<file path="config.mk">
export PLATFORM = ihp-sg13g2
export DESIGN_NAME = hazard_unit_mc_flat
export DESIGN_NICKNAME = d
export VERILOG_FILES = /design/src/rtl/hazard_unit_mc_if.sv /design/src/rtl/hazard_unit_mc.sv /design/src/flat_wrapper.sv
export SDC_FILE = /design/constraint.sdc
export NUM_CORES = 1
export LEC_CHECK = 0
export ABC_AREA = 0
export ABC_CLOCK_PERIOD_IN_PS = 3100
export BUFFER_PORTS_ARGS = -buffer_cell sg13g2_buf_2
export CORE_MARGIN = 35
export CORE_UTILIZATION = 55
export CTS_CLUSTER_SIZE = 4
export DETAILED_ROUTE_END_ITERATION = 12
export PLACE_DENSITY = 0.79
export SYNTH_ARGS = -nofsm -noshare
export SYNTH_HDL_FRONTEND = slang
export SYNTH_SLANG_ARGS = --single-unit
</file>
<file path="constraint.sdc">
create_clock -name clk -period 3.1 [get_ports clk]
set_input_delay 0.155 -clock clk [delete_from_list [all_inputs] [get_ports clk]]
set_output_delay 0.155 -clock clk [all_outputs]
set_load 0.01 [all_outputs]
</file>
<file path="src/rtl/hazard_unit_mc_if.sv">
// hazard_unit_mc_if: ID-stage operand, producer and stall signals of the hazard unit
interface hazard_unit_mc_if #(
  parameter int REG_AW = 5,
  parameter int CNT_W  = 16
);
  logic [REG_AW-1:0] id_rs, id_rt, ex_rd, mem_rd;
  logic              id_rs_used, id_rt_used, id_branch;
  logic              ex_reg_write, ex_mem_read, mem_mem_read, flush;
  logic              stall, idex_bubble;
  logic [1:0]        stall_cause;
  logic [CNT_W-1:0]  stall_count;
  modport master (
    output id_rs, id_rt, id_rs_used, id_rt_used, id_branch, ex_rd, ex_reg_write,
           ex_mem_read, mem_rd, mem_mem_read, flush,
    input  stall, idex_bubble, stall_cause, stall_count
  );
  modport slave (
    input  id_rs, id_rt, id_rs_used, id_rt_used, id_branch, ex_rd, ex_reg_write,
           ex_mem_read, mem_rd, mem_mem_read, flush,
    output stall, idex_bubble, stall_cause, stall_count
  );
endinterface

</file>
<file path="src/rtl/hazard_unit_mc.sv">
// hazard_unit_mc: RAW hazard detector with multi-cycle countdown stall, flush abort and stall counter
module hazard_unit_mc #(
  parameter int REG_AW          = 5,
  parameter bit ZERO_REG_MASK   = 1'b1,
  parameter int LOAD_USE_STALLS = 1,
  parameter int BR_ALU_STALLS   = 1,
  parameter int BR_LOAD_STALLS  = 2,
  parameter int CNT_W           = 16
) (
  input logic             clk,
  input logic             rst,
  hazard_unit_mc_if.slave bus
);
  localparam logic [0:0] IDLE = 1'b0;
  localparam logic [0:0] HOLD = 1'b1;
  localparam logic [3:0] LU_N = 4'(LOAD_USE_STALLS);
  localparam logic [3:0] BA_N = 4'(BR_ALU_STALLS);
  localparam logic [3:0] BL_N = 4'(BR_LOAD_STALLS);
  logic [0:0]       r_state;
  logic [3:0]       r_cnt;
  logic [1:0]       r_cause;
  logic [CNT_W-1:0] r_count;
  logic             w_hit_ex, w_hit_mem, w_c3, w_c2, w_c3m, w_c1, w_match, w_active, w_stall;
  logic [3:0]       w_n;
  logic [1:0]       w_cause;
  function automatic logic hit(input logic [REG_AW-1:0] a, input logic u, input logic [REG_AW-1:0] rd);
    return u && a == rd && !(ZERO_REG_MASK && a == '0);
  endfunction
  assign w_hit_ex  = hit(bus.id_rs, bus.id_rs_used, bus.ex_rd) || hit(bus.id_rt, bus.id_rt_used, bus.ex_rd);
  assign w_hit_mem = hit(bus.id_rs, bus.id_rs_used, bus.mem_rd) || hit(bus.id_rt, bus.id_rt_used, bus.mem_rd);
  // A case configured for zero stall cycles drops out so the next case can match
  assign w_c3  = BL_N != 4'd0 && bus.id_branch && bus.ex_mem_read && w_hit_ex;
  assign w_c2  = BA_N != 4'd0 && bus.id_branch && bus.ex_reg_write && !bus.ex_mem_read && w_hit_ex;
  assign w_c3m = BA_N != 4'd0 && bus.id_branch && bus.mem_mem_read && w_hit_mem;
  assign w_c1  = LU_N != 4'd0 && !bus.id_branch && bus.ex_mem_read && w_hit_ex;
  assign w_match  = w_c3 || w_c2 || w_c3m || w_c1;
  assign w_active = !rst && !bus.flush;
  assign w_stall  = w_active && (r_state == HOLD || w_match);
  always_comb begin
    w_n     = w_c3 ? BL_N : (w_c2 || w_c3m) ? BA_N : w_c1 ? LU_N : 4'd0;
    w_cause = w_c3 ? 2'd3 : w_c2 ? 2'd2 : w_c3m ? 2'd3 : w_c1 ? 2'd1 : 2'd0;
  end
  assign bus.stall       = w_stall;
  assign bus.idex_bubble = w_stall;
  assign bus.stall_cause = !w_active ? 2'd0 : r_state == HOLD ? r_cause : w_cause;
  assign bus.stall_count = r_count;
  always_ff @(posedge clk) begin
    if (rst || bus.flush) begin
      r_state <= IDLE;
      r_cnt   <= 4'd0;
      r_cause <= 2'd0;
    end else if (r_state == HOLD) begin
      r_cnt <= r_cnt - 4'd1;
      if (r_cnt == 4'd1) r_state <= IDLE;
    end else if (w_match && w_n > 4'd1) begin
      r_state <= HOLD;
      r_cnt   <= w_n - 4'd1;
      r_cause <= w_cause;
    end
  end
  always_ff @(posedge clk) begin
    if (rst) r_count <= '0;
    else if (w_stall && r_count != '1) r_count <= r_count + CNT_W'(1);
  end
endmodule
</file>
<file path="src/flat_wrapper.sv">
// flat-port wrapper written by rule: the top's interface ports become plain ports
module hazard_unit_mc_flat 
#(
  parameter int REG_AW          = 5,
  parameter bit ZERO_REG_MASK   = 1'b1,
  parameter int LOAD_USE_STALLS = 1,
  parameter int BR_ALU_STALLS   = 1,
  parameter int BR_LOAD_STALLS  = 2,
  parameter int CNT_W           = 16
)
  (clk, rst, bus_id_rs, bus_id_rt, bus_id_rs_used, bus_id_rt_used, bus_id_branch, bus_ex_rd, bus_ex_reg_write, bus_ex_mem_read, bus_mem_rd, bus_mem_mem_read, bus_flush, bus_stall, bus_idex_bubble, bus_stall_cause, bus_stall_count);
  hazard_unit_mc_if #(.REG_AW(REG_AW), .CNT_W(CNT_W)) bus_i ();
  input logic clk;
  input logic rst;
  input wire logic [$bits(bus_i.id_rs)-1:0] bus_id_rs;
  input wire logic [$bits(bus_i.id_rt)-1:0] bus_id_rt;
  input wire logic [$bits(bus_i.id_rs_used)-1:0] bus_id_rs_used;
  input wire logic [$bits(bus_i.id_rt_used)-1:0] bus_id_rt_used;
  input wire logic [$bits(bus_i.id_branch)-1:0] bus_id_branch;
  input wire logic [$bits(bus_i.ex_rd)-1:0] bus_ex_rd;
  input wire logic [$bits(bus_i.ex_reg_write)-1:0] bus_ex_reg_write;
  input wire logic [$bits(bus_i.ex_mem_read)-1:0] bus_ex_mem_read;
  input wire logic [$bits(bus_i.mem_rd)-1:0] bus_mem_rd;
  input wire logic [$bits(bus_i.mem_mem_read)-1:0] bus_mem_mem_read;
  input wire logic [$bits(bus_i.flush)-1:0] bus_flush;
  output wire logic [$bits(bus_i.stall)-1:0] bus_stall;
  output wire logic [$bits(bus_i.idex_bubble)-1:0] bus_idex_bubble;
  output wire logic [$bits(bus_i.stall_cause)-1:0] bus_stall_cause;
  output wire logic [$bits(bus_i.stall_count)-1:0] bus_stall_count;
  assign bus_i.id_rs = bus_id_rs;
  assign bus_i.id_rt = bus_id_rt;
  assign bus_i.id_rs_used = bus_id_rs_used;
  assign bus_i.id_rt_used = bus_id_rt_used;
  assign bus_i.id_branch = bus_id_branch;
  assign bus_i.ex_rd = bus_ex_rd;
  assign bus_i.ex_reg_write = bus_ex_reg_write;
  assign bus_i.ex_mem_read = bus_ex_mem_read;
  assign bus_i.mem_rd = bus_mem_rd;
  assign bus_i.mem_mem_read = bus_mem_mem_read;
  assign bus_i.flush = bus_flush;
  assign bus_stall = bus_i.stall;
  assign bus_idex_bubble = bus_i.idex_bubble;
  assign bus_stall_cause = bus_i.stall_cause;
  assign bus_stall_count = bus_i.stall_count;
  hazard_unit_mc #(.REG_AW(REG_AW), .ZERO_REG_MASK(ZERO_REG_MASK), .LOAD_USE_STALLS(LOAD_USE_STALLS), .BR_ALU_STALLS(BR_ALU_STALLS), .BR_LOAD_STALLS(BR_LOAD_STALLS), .CNT_W(CNT_W)) u_core (.clk(clk), .rst(rst), .bus(bus_i));
endmodule
</file>
<file path="ihp-sg13g2_excerpts/config.mk">
# Some lines of ihp-sg13g2/config.mk
# A value set with ?= is a default, which the design's own settings replace.
export DONT_USE_CELLS += \
sg13g2_lgcp_1 \
sg13g2_sighold \
sg13g2_slgcp_1 \
sg13g2_dfrbp_2
export IO_PLACER_V ?= Metal2
export IO_PLACER_H ?= Metal3
export MIN_ROUTING_LAYER    ?= Metal2
export MAX_ROUTING_LAYER    ?= Metal5
</file>
<file path="ihp-sg13g2_excerpts/tech.lef">
# Some lines of ihp-sg13g2/lef/sg13g2_tech.lef
LAYER Metal1
  TYPE ROUTING ;
  DIRECTION HORIZONTAL ;
  PITCH 0.42 ;
  WIDTH 0.16 ;
END Metal1
LAYER Metal2
  TYPE ROUTING ;
  DIRECTION VERTICAL ;
  PITCH 0.48 ;
  WIDTH 0.20 ;
END Metal2
LAYER Metal3
  TYPE ROUTING ;
  DIRECTION HORIZONTAL ;
  PITCH 0.42 ;
  WIDTH 0.20 ;
END Metal3
LAYER Metal4
  TYPE ROUTING ;
  DIRECTION VERTICAL ;
  PITCH 0.48 ;
  WIDTH 0.20 ;
END Metal4
LAYER Metal5
  TYPE ROUTING ;
  DIRECTION HORIZONTAL ;
  PITCH 0.42 ;
  WIDTH 0.20 ;
END Metal5
# Some lines of ihp-sg13g2/lef/sg13g2_stdcell.lef
SITE CoreSite
  CLASS CORE ;
  SIZE 0.48 BY 3.78 ;
END CoreSite
</file>
<file path="ihp-sg13g2_excerpts/setRC.tcl">
# Some lines of ihp-sg13g2/setRC.tcl
# kohm/um and pF/um, for estimates until the routed wires are extracted.
set_layer_rc -layer Metal2 -resistance 2.53519E-03 -capacitance 1.69121E-04
set_layer_rc -layer Metal3 -resistance 1.54329E-03 -capacitance 1.82832E-04
set_layer_rc -layer Metal4 -resistance 6.31424E-04 -capacitance 1.66454E-04
set_layer_rc -layer Metal5 -resistance 6.84051E-04 -capacitance 8.57431E-05
set_wire_rc -signal -resistance 2.07259E-03 -capacitance 1.73072E-04
set_wire_rc -clock -resistance 2.48603E-03 -capacitance 1.44812E-04
</file>
<file path="ihp-sg13g2_excerpts/cells.lib">
/* Parts of the Liberty data used for synthesis and timing (excerpt, values as in the source).
   Cells: for some kinds of gate, the type with the most total area after synthesis of run 1. Some
   cells of the worst setup path after synthesis of run 1 are included. Delay tables are given for
   some arcs of that path. Where several tables fit an arc's edges, the slowest sets its delay;
   tables that set no delay on this path are left out. The other tables are samples, cut to their
   first index points. Everything else is left out. */
/* ihp-sg13g2/lib/sg13g2_stdcell_typ_1p20V_25C.lib */
library (sg13g2_stdcell_typ_1p20V_25C) {
  delay_model : table_lookup;
  capacitive_load_unit (1,pf);
  leakage_power_unit : "1pW";
  time_unit : "1ns";
  voltage_unit : "1V";
  nom_temperature : 25;
  nom_voltage : 1.2;
  operating_conditions (sg13g2_stdcell_typ_1p20V_25C) {
    process : 1;
    temperature : 25;
    voltage : 1.2;
  }
  power_lut_template (POWER_7x7ds1) {
    variable_1 : input_transition_time;
    variable_2 : total_output_net_capacitance;
  }
  lu_table_template (TIMING_DELAY_7x7ds1) {
    variable_1 : input_net_transition;
    variable_2 : total_output_net_capacitance;
  }
  power_lut_template (passive_POWER_7x1ds1) {
    variable_1 : input_transition_time;
  }
  cell (sg13g2_a21oi_1) {
    area : 9.072;
    cell_leakage_power : 114.477;
    pin (Y) {
      direction : "output";
      function : "!((A1*A2)+B1)";
    }
    pin (A1) {
      direction : "input";
      capacitance : 0.00301392;
    }
    pin (A2) {
      direction : "input";
      capacitance : 0.00304949;
    }
    pin (B1) {
      direction : "input";
      capacitance : 0.00287829;
    }
  }
  cell (sg13g2_a221oi_1) {
    area : 14.5152;
    pin (Y) {
      direction : "output";
      function : "!((A1*A2)+(B1*B2)+C1)";
      timing () {
        related_pin : "A2";
        timing_sense : negative_unate;
        timing_type : combinational;
        when : "(A1 * !B1 * !B2 * !C1)";
        cell_fall (TIMING_DELAY_7x7ds1) {
          index_1 ("0.0186, 0.0966, 0.174, 0.3294, 0.6408, 1.263, 2.5074");
          index_2 ("0.001, 0.0234, 0.039, 0.0648, 0.108, 0.18, 0.3");
          values ( \
            "0.0552026, 0.155315, 0.220844, 0.327872, 0.505909, 0.801355, 1.29329", \
            "0.0883934, 0.192661, 0.25844, 0.365528, 0.543579, 0.839288, 1.33081", \
            "0.112074, 0.226075, 0.293782, 0.401708, 0.579876, 0.87565, 1.36818", \
            "0.147756, 0.282244, 0.356759, 0.470356, 0.651347, 0.947513, 1.43954", \
            "0.198737, 0.371859, 0.460826, 0.589753, 0.785599, 1.09101, 1.58485", \
            "0.266986, 0.505638, 0.619567, 0.780686, 1.01003, 1.34929, 1.86871", \
            "0.356952, 0.690319, 0.850505, 1.06355, 1.35743, 1.76887, 2.35952" \
          );
        }
      }
    }
    pin (A1) {
      direction : "input";
      capacitance : 0.00296655;
    }
    pin (A2) {
      direction : "input";
      capacitance : 0.00300247;
    }
    pin (B1) {
      direction : "input";
      capacitance : 0.00292453;
    }
    pin (B2) {
      direction : "input";
      capacitance : 0.00302059;
    }
    pin (C1) {
      direction : "input";
      capacitance : 0.0028559;
    }
  }
  cell (sg13g2_buf_1) {
    area : 7.2576;
    pin (X) {
      direction : "output";
      function : "A";
      timing () {
        related_pin : "A";
        timing_sense : positive_unate;
        timing_type : combinational;
        cell_fall (TIMING_DELAY_7x7ds1) {
          index_1 ("0.0186, 0.0966, 0.174, 0.3294, 0.6408, 1.263, 2.5074");
          index_2 ("0.001, 0.0234, 0.039, 0.0648, 0.108, 0.18, 0.3");
          values ( \
            "0.0526983, 0.107891, 0.142774, 0.200168, 0.296146, 0.455843, 0.722237", \
            "0.0854813, 0.142136, 0.177085, 0.234525, 0.330515, 0.491617, 0.756459", \
            "0.105421, 0.163464, 0.198522, 0.256115, 0.352066, 0.511884, 0.778005", \
            "0.132725, 0.194589, 0.229552, 0.287209, 0.383192, 0.54323, 0.809102", \
            "0.16867, 0.237272, 0.27227, 0.32979, 0.425438, 0.585066, 0.851331", \
            "0.212305, 0.292907, 0.329177, 0.387075, 0.482603, 0.641712, 0.908017", \
            "0.262584, 0.362418, 0.402889, 0.463657, 0.559591, 0.719389, 0.985341" \
          );
        }
      }
    }
    pin (A) {
      direction : "input";
      capacitance : 0.00226339;
    }
  }
  cell (sg13g2_dfrbpq_1) {
    area : 48.9888;
    cell_leakage_power : 510.516;
    pin (Q) {
      direction : "output";
      function : "IQ";
    }
    pin (CLK) {
      direction : "input";
      capacitance : 0.00276968;
      internal_power () {
        rise_power (passive_POWER_7x1ds1) {
          index_1 ("0.0186, 0.0966");
          values ( \
            "0.0110468, 0.0106605" \
          );
        }
      }
    }
    pin (D) {
      direction : "input";
      capacitance : 0.00141962;
    }
    pin (RESET_B) {
      direction : "input";
      capacitance : 0.00508666;
    }
    ff (IQ,IQN) {
      clear : "RESET_B'";
      clocked_on : "CLK";
      next_state : "D";
    }
  }
  cell (sg13g2_mux2_1) {
    area : 18.144;
    cell_leakage_power : 246.339;
    pin (X) {
      direction : "output";
      function : "(!S*A0)+(S*A1)";
    }
    pin (A0) {
      direction : "input";
      capacitance : 0.00278055;
    }
    pin (A1) {
      direction : "input";
      capacitance : 0.00288461;
    }
    pin (S) {
      direction : "input";
      capacitance : 0.00505031;
    }
  }
  cell (sg13g2_nand3_1) {
    area : 9.072;
    cell_leakage_power : 87.1848;
    pin (Y) {
      direction : "output";
      function : "!(A*B*C)";
      internal_power () {
        related_pin : "C";
        rise_power (POWER_7x7ds1) {
          index_1 ("0.0186, 0.0966, 0.174");
          index_2 ("0.001, 0.0234, 0.039");
          values ( \
            "0.00232837, 0.00234017, 0.00230095", \
            "0.00211818, 0.00223454, 0.0022288", \
            "0.00217747, 0.0021787, 0.00221017" \
          );
        }
      }
    }
    pin (A) {
      direction : "input";
      capacitance : 0.00287977;
    }
    pin (B) {
      direction : "input";
      capacitance : 0.00300949;
    }
    pin (C) {
      direction : "input";
      capacitance : 0.00297917;
    }
  }
  cell (sg13g2_nor4_1) {
    area : 10.8864;
    pin (Y) {
      direction : "output";
      function : "!(A+B+C+D)";
      timing () {
        related_pin : "A";
        timing_sense : negative_unate;
        timing_type : combinational;
        cell_rise (TIMING_DELAY_7x7ds1) {
          index_1 ("0.0186, 0.0966, 0.174, 0.3294, 0.6408, 1.263, 2.5074");
          index_2 ("0.001, 0.0234, 0.039, 0.0648, 0.108, 0.18, 0.3");
          values ( \
            "0.11587, 0.382602, 0.56597, 0.868755, 1.37557, 2.22015, 3.62772", \
            "0.141161, 0.408673, 0.592505, 0.895954, 1.40331, 2.24826, 3.6561", \
            "0.158012, 0.427982, 0.612178, 0.915749, 1.42368, 2.26837, 3.67606", \
            "0.18102, 0.462158, 0.646941, 0.950795, 1.46273, 2.30383, 3.71338", \
            "0.208862, 0.519243, 0.710474, 1.01744, 1.52613, 2.37165, 3.78028", \
            "0.236476, 0.607658, 0.814623, 1.13724, 1.65633, 2.50466, 3.91235", \
            "0.267911, 0.735866, 0.97832, 1.33281, 1.88841, 2.76148, 4.1777" \
          );
        }
      }
    }
    pin (A) {
      direction : "input";
      capacitance : 0.00298675;
    }
    pin (B) {
      direction : "input";
      capacitance : 0.003003;
    }
    pin (C) {
      direction : "input";
      capacitance : 0.00297233;
    }
    pin (D) {
      direction : "input";
      capacitance : 0.00283259;
    }
  }
  cell (sg13g2_xor2_1) {
    area : 14.5152;
    cell_leakage_power : 184.817;
    pin (X) {
      direction : "output";
      function : "(A^B)";
    }
    pin (A) {
      direction : "input";
      capacitance : 0.00574527;
    }
    pin (B) {
      direction : "input";
      capacitance : 0.00513561;
    }
  }
}
</file>
# Use of the excerpt's cells after synthesis of run 1
[synth_cell_usage]
columns = ["cell", "n", "total_area_um2"]
rows = [
  ["dfrbpq_1", 23, 1126.7],
  ["nand3_1", 16, 145.2],
  ["xor2_1", 10, 145.2],
  ["a21oi_1", 14, 127.0],
  ["mux2_1", 7, 127.0],
  ["a221oi_1", 8, 116.1],
  ["buf_1", 6, 43.5],
  ["nor4_1", 4, 43.5],
  ["other types (20)", 106, 1059.5],
  ["all cells", 194, 2933.8],
]

# Worst setup path after synthesis of run 1, arc by arc
# Ideal clock, no wire load.
[synth_launch]
path_type = "input-to-output"
input_arrival_ns = 0.1550
[synth_path_arcs]
columns = ["cell", "pins", "edge_in_out", "input_slew_ns", "output_load_pF", "cell_delay_ns"]
rows = [
  ["nor4_1", "A to Y", "fall to rise", 0.0000, 0.0061, 0.1705],
  ["a221oi_1", "A2 to Y", "rise to fall", 0.1628, 0.0058, 0.1329],
  ["a221oi_1", "B1 to Y", "fall to rise", 0.0964, 0.0062, 0.1695],
  ["o21ai_1", "B1 to Y", "rise to fall", 0.1472, 0.0036, 0.0731],
  ["buf_4", "A to X", "fall to fall", 0.0555, 0.0232, 0.0956],
  ["buf_4", "A to X", "fall to fall", 0.0336, 0.0289, 0.0890],
  ["and2_1", "B to X", "fall to fall", 0.0371, 0.0122, 0.0984],
  ["buf_1", "A to X", "fall to fall", 0.0490, 0.0100, 0.0879],
]
[synth_capture]
arrival_time_ns = 1.0721
t_required_ns = 2.9450
setup_slack_ns = 1.8729

==> results of run 1 <==
## worst max-delay path, stage by stage
cell	delay [ns]
buf_2	0.08
or2_1	0.11
a221oi_1	0.16
a22oi_1	0.15
o21ai_1	0.29
buf_1	0.21
buf_1	0.16
nand4_1	0.13
a221oi_1	0.16
## report_power, final
| group | internal (mW) | switching (mW) |
|---|---|---|
| clock network | 0.0604 | 0.0610 |
| registers | 0.401 | 0.000297 |
| logic | 0.0227 | 0.0305 |
## routing by layer
metal   global-route usage  wire length [um]  vias to the layer above
Metal1                   -                 -                      836
Metal2              0.0955              3170                      647
Metal3              0.0747              3140                       27
Metal4                   0               108                        0
Metal5                   0                 0                        -
## final cells by class
class / instances / area [um2]
multi-input combinational: 147 / 1630
tie: 23 / 167
sequential: 23 / 1130
clock inverter: 1 / 5.44
inverter: 14 / 76.2
clock buffer: 5 / 72.6
timing repair buffer: 55 / 486
fill: 237 / 1400
## registers in the layout, summed over array words and instances (netlist names)
name                    count
u_core.r_cause              2
u_core.r_state              1
u_core.r_cnt                4
u_core.bus.stall_count     16
## per-stage QoR
step	hold slack, ns	setup slack, ns	instance area [um2]	util
after floorplan	0.271	1.87	3090	-
after global placement	0.290	1.44	3480	0.702
after detailed placement	0.293	1.38	3480	0.702
after CTS	0.139	1.56	3560	0.717
after global routing	0.149	1.41	3560	0.717
final	0.146	1.54	3560	0.717
## cell usage in the layout (no fill, tap or decap), types with 8 or more instances in the layout
cell type | Yosys | routed
dfrbpq_1 | 23 | 23
a21o_1 | 8 | 8
nand2_1 | 10 | 10
xor2_1 | 10 | 10
nor2b_1 | 11 | 11
a21oi_1 | 14 | 14
nand3_1 | 16 | 16
a221oi_1 | 8 | 8
buf_2 | 0 | 48
tiehi | 1 | 23
inv_1 | 14 | 15
nor2_1 | 11 | 11
nor3_1 | 8 | 8
## worst min path at each step
stage	endpoint	slack, ns	depth (start not counted)
after CTS	u_core.bus.stall_count[14]	0.14	2
after detailed placement	u_core.r_cause[0]	0.29	2
after floorplan	u_core.r_cause[0]	0.27	2
final	u_core.bus.stall_count[14]	0.15	2
after global routing	u_core.bus.stall_count[14]	0.15	2
after global placement	u_core.r_cause[0]	0.29	2
## cell families after synthesis
| kind of cell | count (synthesis) | share of synthesized area |
|---|---|---|
| multiplexers | 7 | 0.0433 |
| other | 1 | 0.00247 |
| XOR/XNOR | 16 | 0.0792 |
| buffers and inverters | 23 | 0.0588 |
| flip-flops | 23 | 0.384 |
| AO/OA/AOI/OAI | 38 | 0.143 |
| AND/OR/NAND/NOR | 86 | 0.289 |
==> impl_metrics.toml, run 1 <==
[setup_path]
r2r_cells = 6
r2r_end = "u_core.bus.stall_count[5]"
regToRegSetupSlack_ns = 1.71
rr_startpoint = "u_core.bus.stall_count[1]"
path_max_fanout = 7
critPathLaunch = "bus_id_rt[4]"
cp_data_arrival_time_ns = 1.61
endpoint_kind = "register"
crit_type = "in2reg"
endpoint = "u_core.bus.stall_count[14]"
required_ns = 3.15
critPathLaunchType = "input port"

[global_routing]
grt_overflow_total = 0
grt_antenna_before_repair = 0
grt_start_max_net_pins = 9
grt_pass1_vias = 1568
grt_first_pass_wirelength_um = 9590
grt_use_total = 0.0421

[power_and_ir_drop]
vdd.ir_drop.worst_mv = 1.23
p_per_area_mw_per_mm2 = 162
leakagePower_nw = 106
total_power_mw = 0.576

[logic_synthesis]
syn_inst = 194
netlist.area_leader.share = 0.384
yosys_most_used_dff = "dfrbpq_1"
seq_area_frac_synth = 0.384
avgSynthCellArea_um2 = 15.1
synth_area_leaders = "dfrbpq_1 38%, nand3_1 4.9%, xor2_1 4.9%"
synth_area_mm2 = 0.00293
yosys.cell_count.top_type = "dfrbpq_1"
synth_commonest_cells = "23 x dfrbpq_1, 16 x nand3_1, 14 x a21oi_1, 14 x inv_1"
yosysUniqueCellTypes = 28
synth_warnings = 1
ys_seq_elements = 23
yosys.area.top_type = "dfrbpq_1"

[sta]
finalSetupTns_ns = 0
rsz0062_at_grt = "no"
skew_ns = 0.00550
min_period_ns = 1.56
maxSlewViolCount = 0
fanout_violations = 0
slew_headroom = 0.875
hold_violations = 0
min_period_over_period = 0.504
worstMarginPinSlew_ns = 0.313
max_freq_mhz = 641
finalSetupViolations = 0

[clock_network]
cts_sinks = 23
holdBufCountCts = 0
cts-root-buf = "buf_4"
cts.clk_slew.worst_paths_ns = 0.04
cts_tree = "built"
clk_path_buf_depth = 2
clk_latency_ns = 0.19
cts_resized = 0
cts_setup_buffers = 0
numCtsBuffers = 5
htree_levels = 2

[drt]
drt_first_pass_iters = 4
drt-initial-drc-count = 133
drc = 0
final_antenna_net_count = 0
vias_per_cell = 5.63
routedWlPerCell_um = 23.9
vias = 1510
routed_wl_um = 6410

[final_layout]
final_nets = 298
area_delta_synth_final_pct = 21.4
layout-drive-gt1-share = 0.209
instances_no_fill = 268
diodes = 0

[die]
design.portCount = 49
die_area_mm2 = 0.0205
core_area_mm2 = 0.00496
nWellTaps = 0
die_x_um = 143
placementRows = 18
initial_core_util = 0.591
dieHeight_um = 143

[placement]
dp_hpwl_um = 5480
numPlacedInstances = 262
port_buffers = 48
place.gp.congestion = 0.580

[hold_path]
min_from = "rst"
min_path_type = "in2reg"

[run]
drv_cap = 0

[run_status]
outcome = "completed"
No activity file was read; power rests on OpenSTA's default activity.
==> run 2: changes to the inputs <==
--- a/config.mk
+++ b/config.mk
@@ -6,13 +6,13 @@
 export NUM_CORES = 1
 export LEC_CHECK = 0
 export ABC_AREA = 0
-export ABC_CLOCK_PERIOD_IN_PS = 3100
+export ABC_CLOCK_PERIOD_IN_PS = 1600
 export BUFFER_PORTS_ARGS = -buffer_cell sg13g2_buf_2
 export CORE_MARGIN = 35
-export CORE_UTILIZATION = 55
+export CORE_UTILIZATION = 54
 export CTS_CLUSTER_SIZE = 4
 export DETAILED_ROUTE_END_ITERATION = 12
-export PLACE_DENSITY = 0.79
+export PLACE_DENSITY = 0.78
 export SYNTH_ARGS = -nofsm -noshare
 export SYNTH_HDL_FRONTEND = slang
 export SYNTH_SLANG_ARGS = --single-unit
==> constraint.sdc (replaced) <==
create_clock -name clk -period 1.6 [get_ports clk]
set_input_delay 0.08 -clock clk [delete_from_list [all_inputs] [get_ports clk]]
set_output_delay 0.08 -clock clk [all_outputs]
set_load 0.01 [all_outputs]
==> run 2 against run 1 <==
Sequential power rose by 94%. Routed wire length fell by 1.8%. Critical path depth did not move. Worst setup slack got worse by 1.3 ns. First-iteration DRC count fell by 42%. Die area rose by 0.95%. Clock power rose by 98%. Design area rose by 0.46%. Via count rose by 0.66%. Combinational power rose by 94%. Sequential cell count did not move. Clock-buffer cell count did not move. Critical path type is now in2out. Critical endpoint is now bus_stall. Highest routed layer unchanged.
==> impl_metrics.toml, run 2 (synthesis gave the netlist of run 1 again) <==
[global_routing]
grt_overflow_total = 0
grt_pass1_vias = 1558
grt_first_pass_wirelength_um = 9320
grt_start_max_net_pins = 9
grt_use_total = 0.0405
grt_antenna_before_repair = 0

[sta]
slew_headroom = 0.903
fanout_violations = 0
finalSetupViolations = 0
rsz0062_at_grt = "no"
finalSetupTns_ns = 0
hold_violations = 0
min_period_over_period = 0.851
max_freq_mhz = 734
skew_ns = 0.00571
maxSlewViolCount = 0
min_period_ns = 1.36
worstMarginPinSlew_ns = 0.243

[run_status]
outcome = "completed"

[drt]
drt_first_pass_iters = 4
routed_wl_um = 6290
final_antenna_net_count = 0
vias_per_cell = 5.63
drc = 0
drt-initial-drc-count = 77
vias = 1520
routedWlPerCell_um = 23.3

[hold_path]
hold_depth = 2
min_from = "rst"
holdPathEnd = "u_core.bus.stall_count[0]"
min_path_type = "in2reg"

[run]
drv_cap = 0

[setup_path]
worst_path_max_delay_cell = "nor4_1"
r2r_cells = 6
cpMostUsedCell = "buf_2"
crit_type = "in2out"
cp_data_arrival_time_ns = 1.28
critPathLaunchType = "input port"
rr_startpoint = "u_core.bus.stall_count[1]"
r2r_end = "u_core.bus.stall_count[5]"
path_max_fanout = 7
regToRegSetupSlack_ns = 0.28
endpoint_kind = "output port"
required_ns = 1.52
slowest_delay_ns = 0.21
path_cells = "buf_2 -> nor4_1 -> a221oi_1 -> a221oi_1 -> o21ai_1 -> buf_2 -> buf_1 -> and2_1 -> buf_2"

[die]
design.portCount = 49
dieHeight_um = 144
core_area_mm2 = 0.00500
nWellTaps = 0
die_area_mm2 = 0.0207
placementRows = 18
initial_core_util = 0.587
die_x_um = 144

[placement]
dp_hpwl_um = 5410
port_buffers = 48
numPlacedInstances = 264
place.gp.congestion = 0.563

[power_and_ir_drop]
total_power_mw = 1.12
p_per_area_mw_per_mm2 = 313
leakagePower_nw = 106
vdd.ir_drop.worst_mv = 3.37

[clock_network]
cts_sinks = 23
holdBufCountCts = 0
clk_latency_ns = 0.19
htree_levels = 2
cts_tree = "built"
cts.clk_slew.worst_paths_ns = 0.05
clk_path_buf_depth = 2
cts-root-buf = "buf_4"
cts_resized = 0
numCtsBuffers = 5
cts_setup_buffers = 0

[final_layout]
layout-drive-gt1-share = 0.211
final_common_cell = "buf_2"
diodes = 0
final_nets = 300
fillers = 240
area_delta_synth_final_pct = 22.0
instances_no_fill = 270
largest_register_ffs = 16
layout_common_cells = "49 x buf_2, 23 x dfrbpq_1, 23 x tiehi"
run 2: cell types whose count changed in the layout (fill, tap and decap cells not counted):
cell / before / now
buf_1: 7 / 8
buf_2: 48 / 49
run 2: stage by stage:
stage	worst slack (ns)	hold slack (ns)	util	area [um2]
6_report	0.238	0.0502	0.716	3580
5_1_grt	0.139	0.0545	0.716	3580
4_1_cts	0.248	0.0418	0.716	3580
3_5_place_dp	0.160	0.251	0.700	3500
3_3_place_gp	0.185	0.255	0.700	3500
2_1_floorplan	0.431	0.205	-	3090
run 2: final cells by class:
cell class | count | area (um2) | share of cell area
Inverter | 14 | 76.2 | 0.0213
Sequential cell | 23 | 1130 | 0.315
Clock inverter | 1 | 5.44 | 0.00152
Clock buffer | 5 | 72.6 | 0.0203
Timing Repair Buffer | 57 | 503 | 0.140
Tie cell | 23 | 167 | 0.0467
Multi-Input combinational cell | 147 | 1630 | 0.455
run 2: worst max-delay path by stage:
stage | start | endpoint | slack, ns | cells after the start
2_1_floorplan | u_core.bus.stall_count[1] | u_core.bus.stall_count[2] | 0.43 | 6
3_3_place_gp | bus_id_rt[4] | u_core.bus.stall_count[14] | 0.19 | 9
3_5_place_dp | bus_id_rt[4] | u_core.bus.stall_count[14] | 0.16 | 9
4_1_cts | bus_id_rs[3] | bus_stall | 0.25 | 9
5_1_grt | bus_id_rs[3] | bus_stall | 0.14 | 9
6_report | bus_id_rs[3] | bus_stall | 0.24 | 9
run 2: where the power goes:
| part | internal (mW) | switching, mW |
|---|---|---|
| logic | 0.0447 | 0.0583 |
| clock network | 0.117 | 0.123 |
| registers | 0.776 | 0.000566 |
| total | 0.938 | 0.181 |
run 2: critical path, delay by kind of cell:
kind / cells / cell delay, ns
buffers and inverters: 4 / 0.43
AO/OA/AOI/OAI: 3 / 0.46
AND/OR/NAND/NOR: 2 / 0.32
run 2: routing by layer:
metal / up-vias / GRT usage / wire, um
Metal5: - / 0 / 0
Metal4: 0 / 0 / 66
Metal3: 14 / 0.0743 / 3140
Metal2: 666 / 0.0890 / 3080
Metal1: 840 / - / -
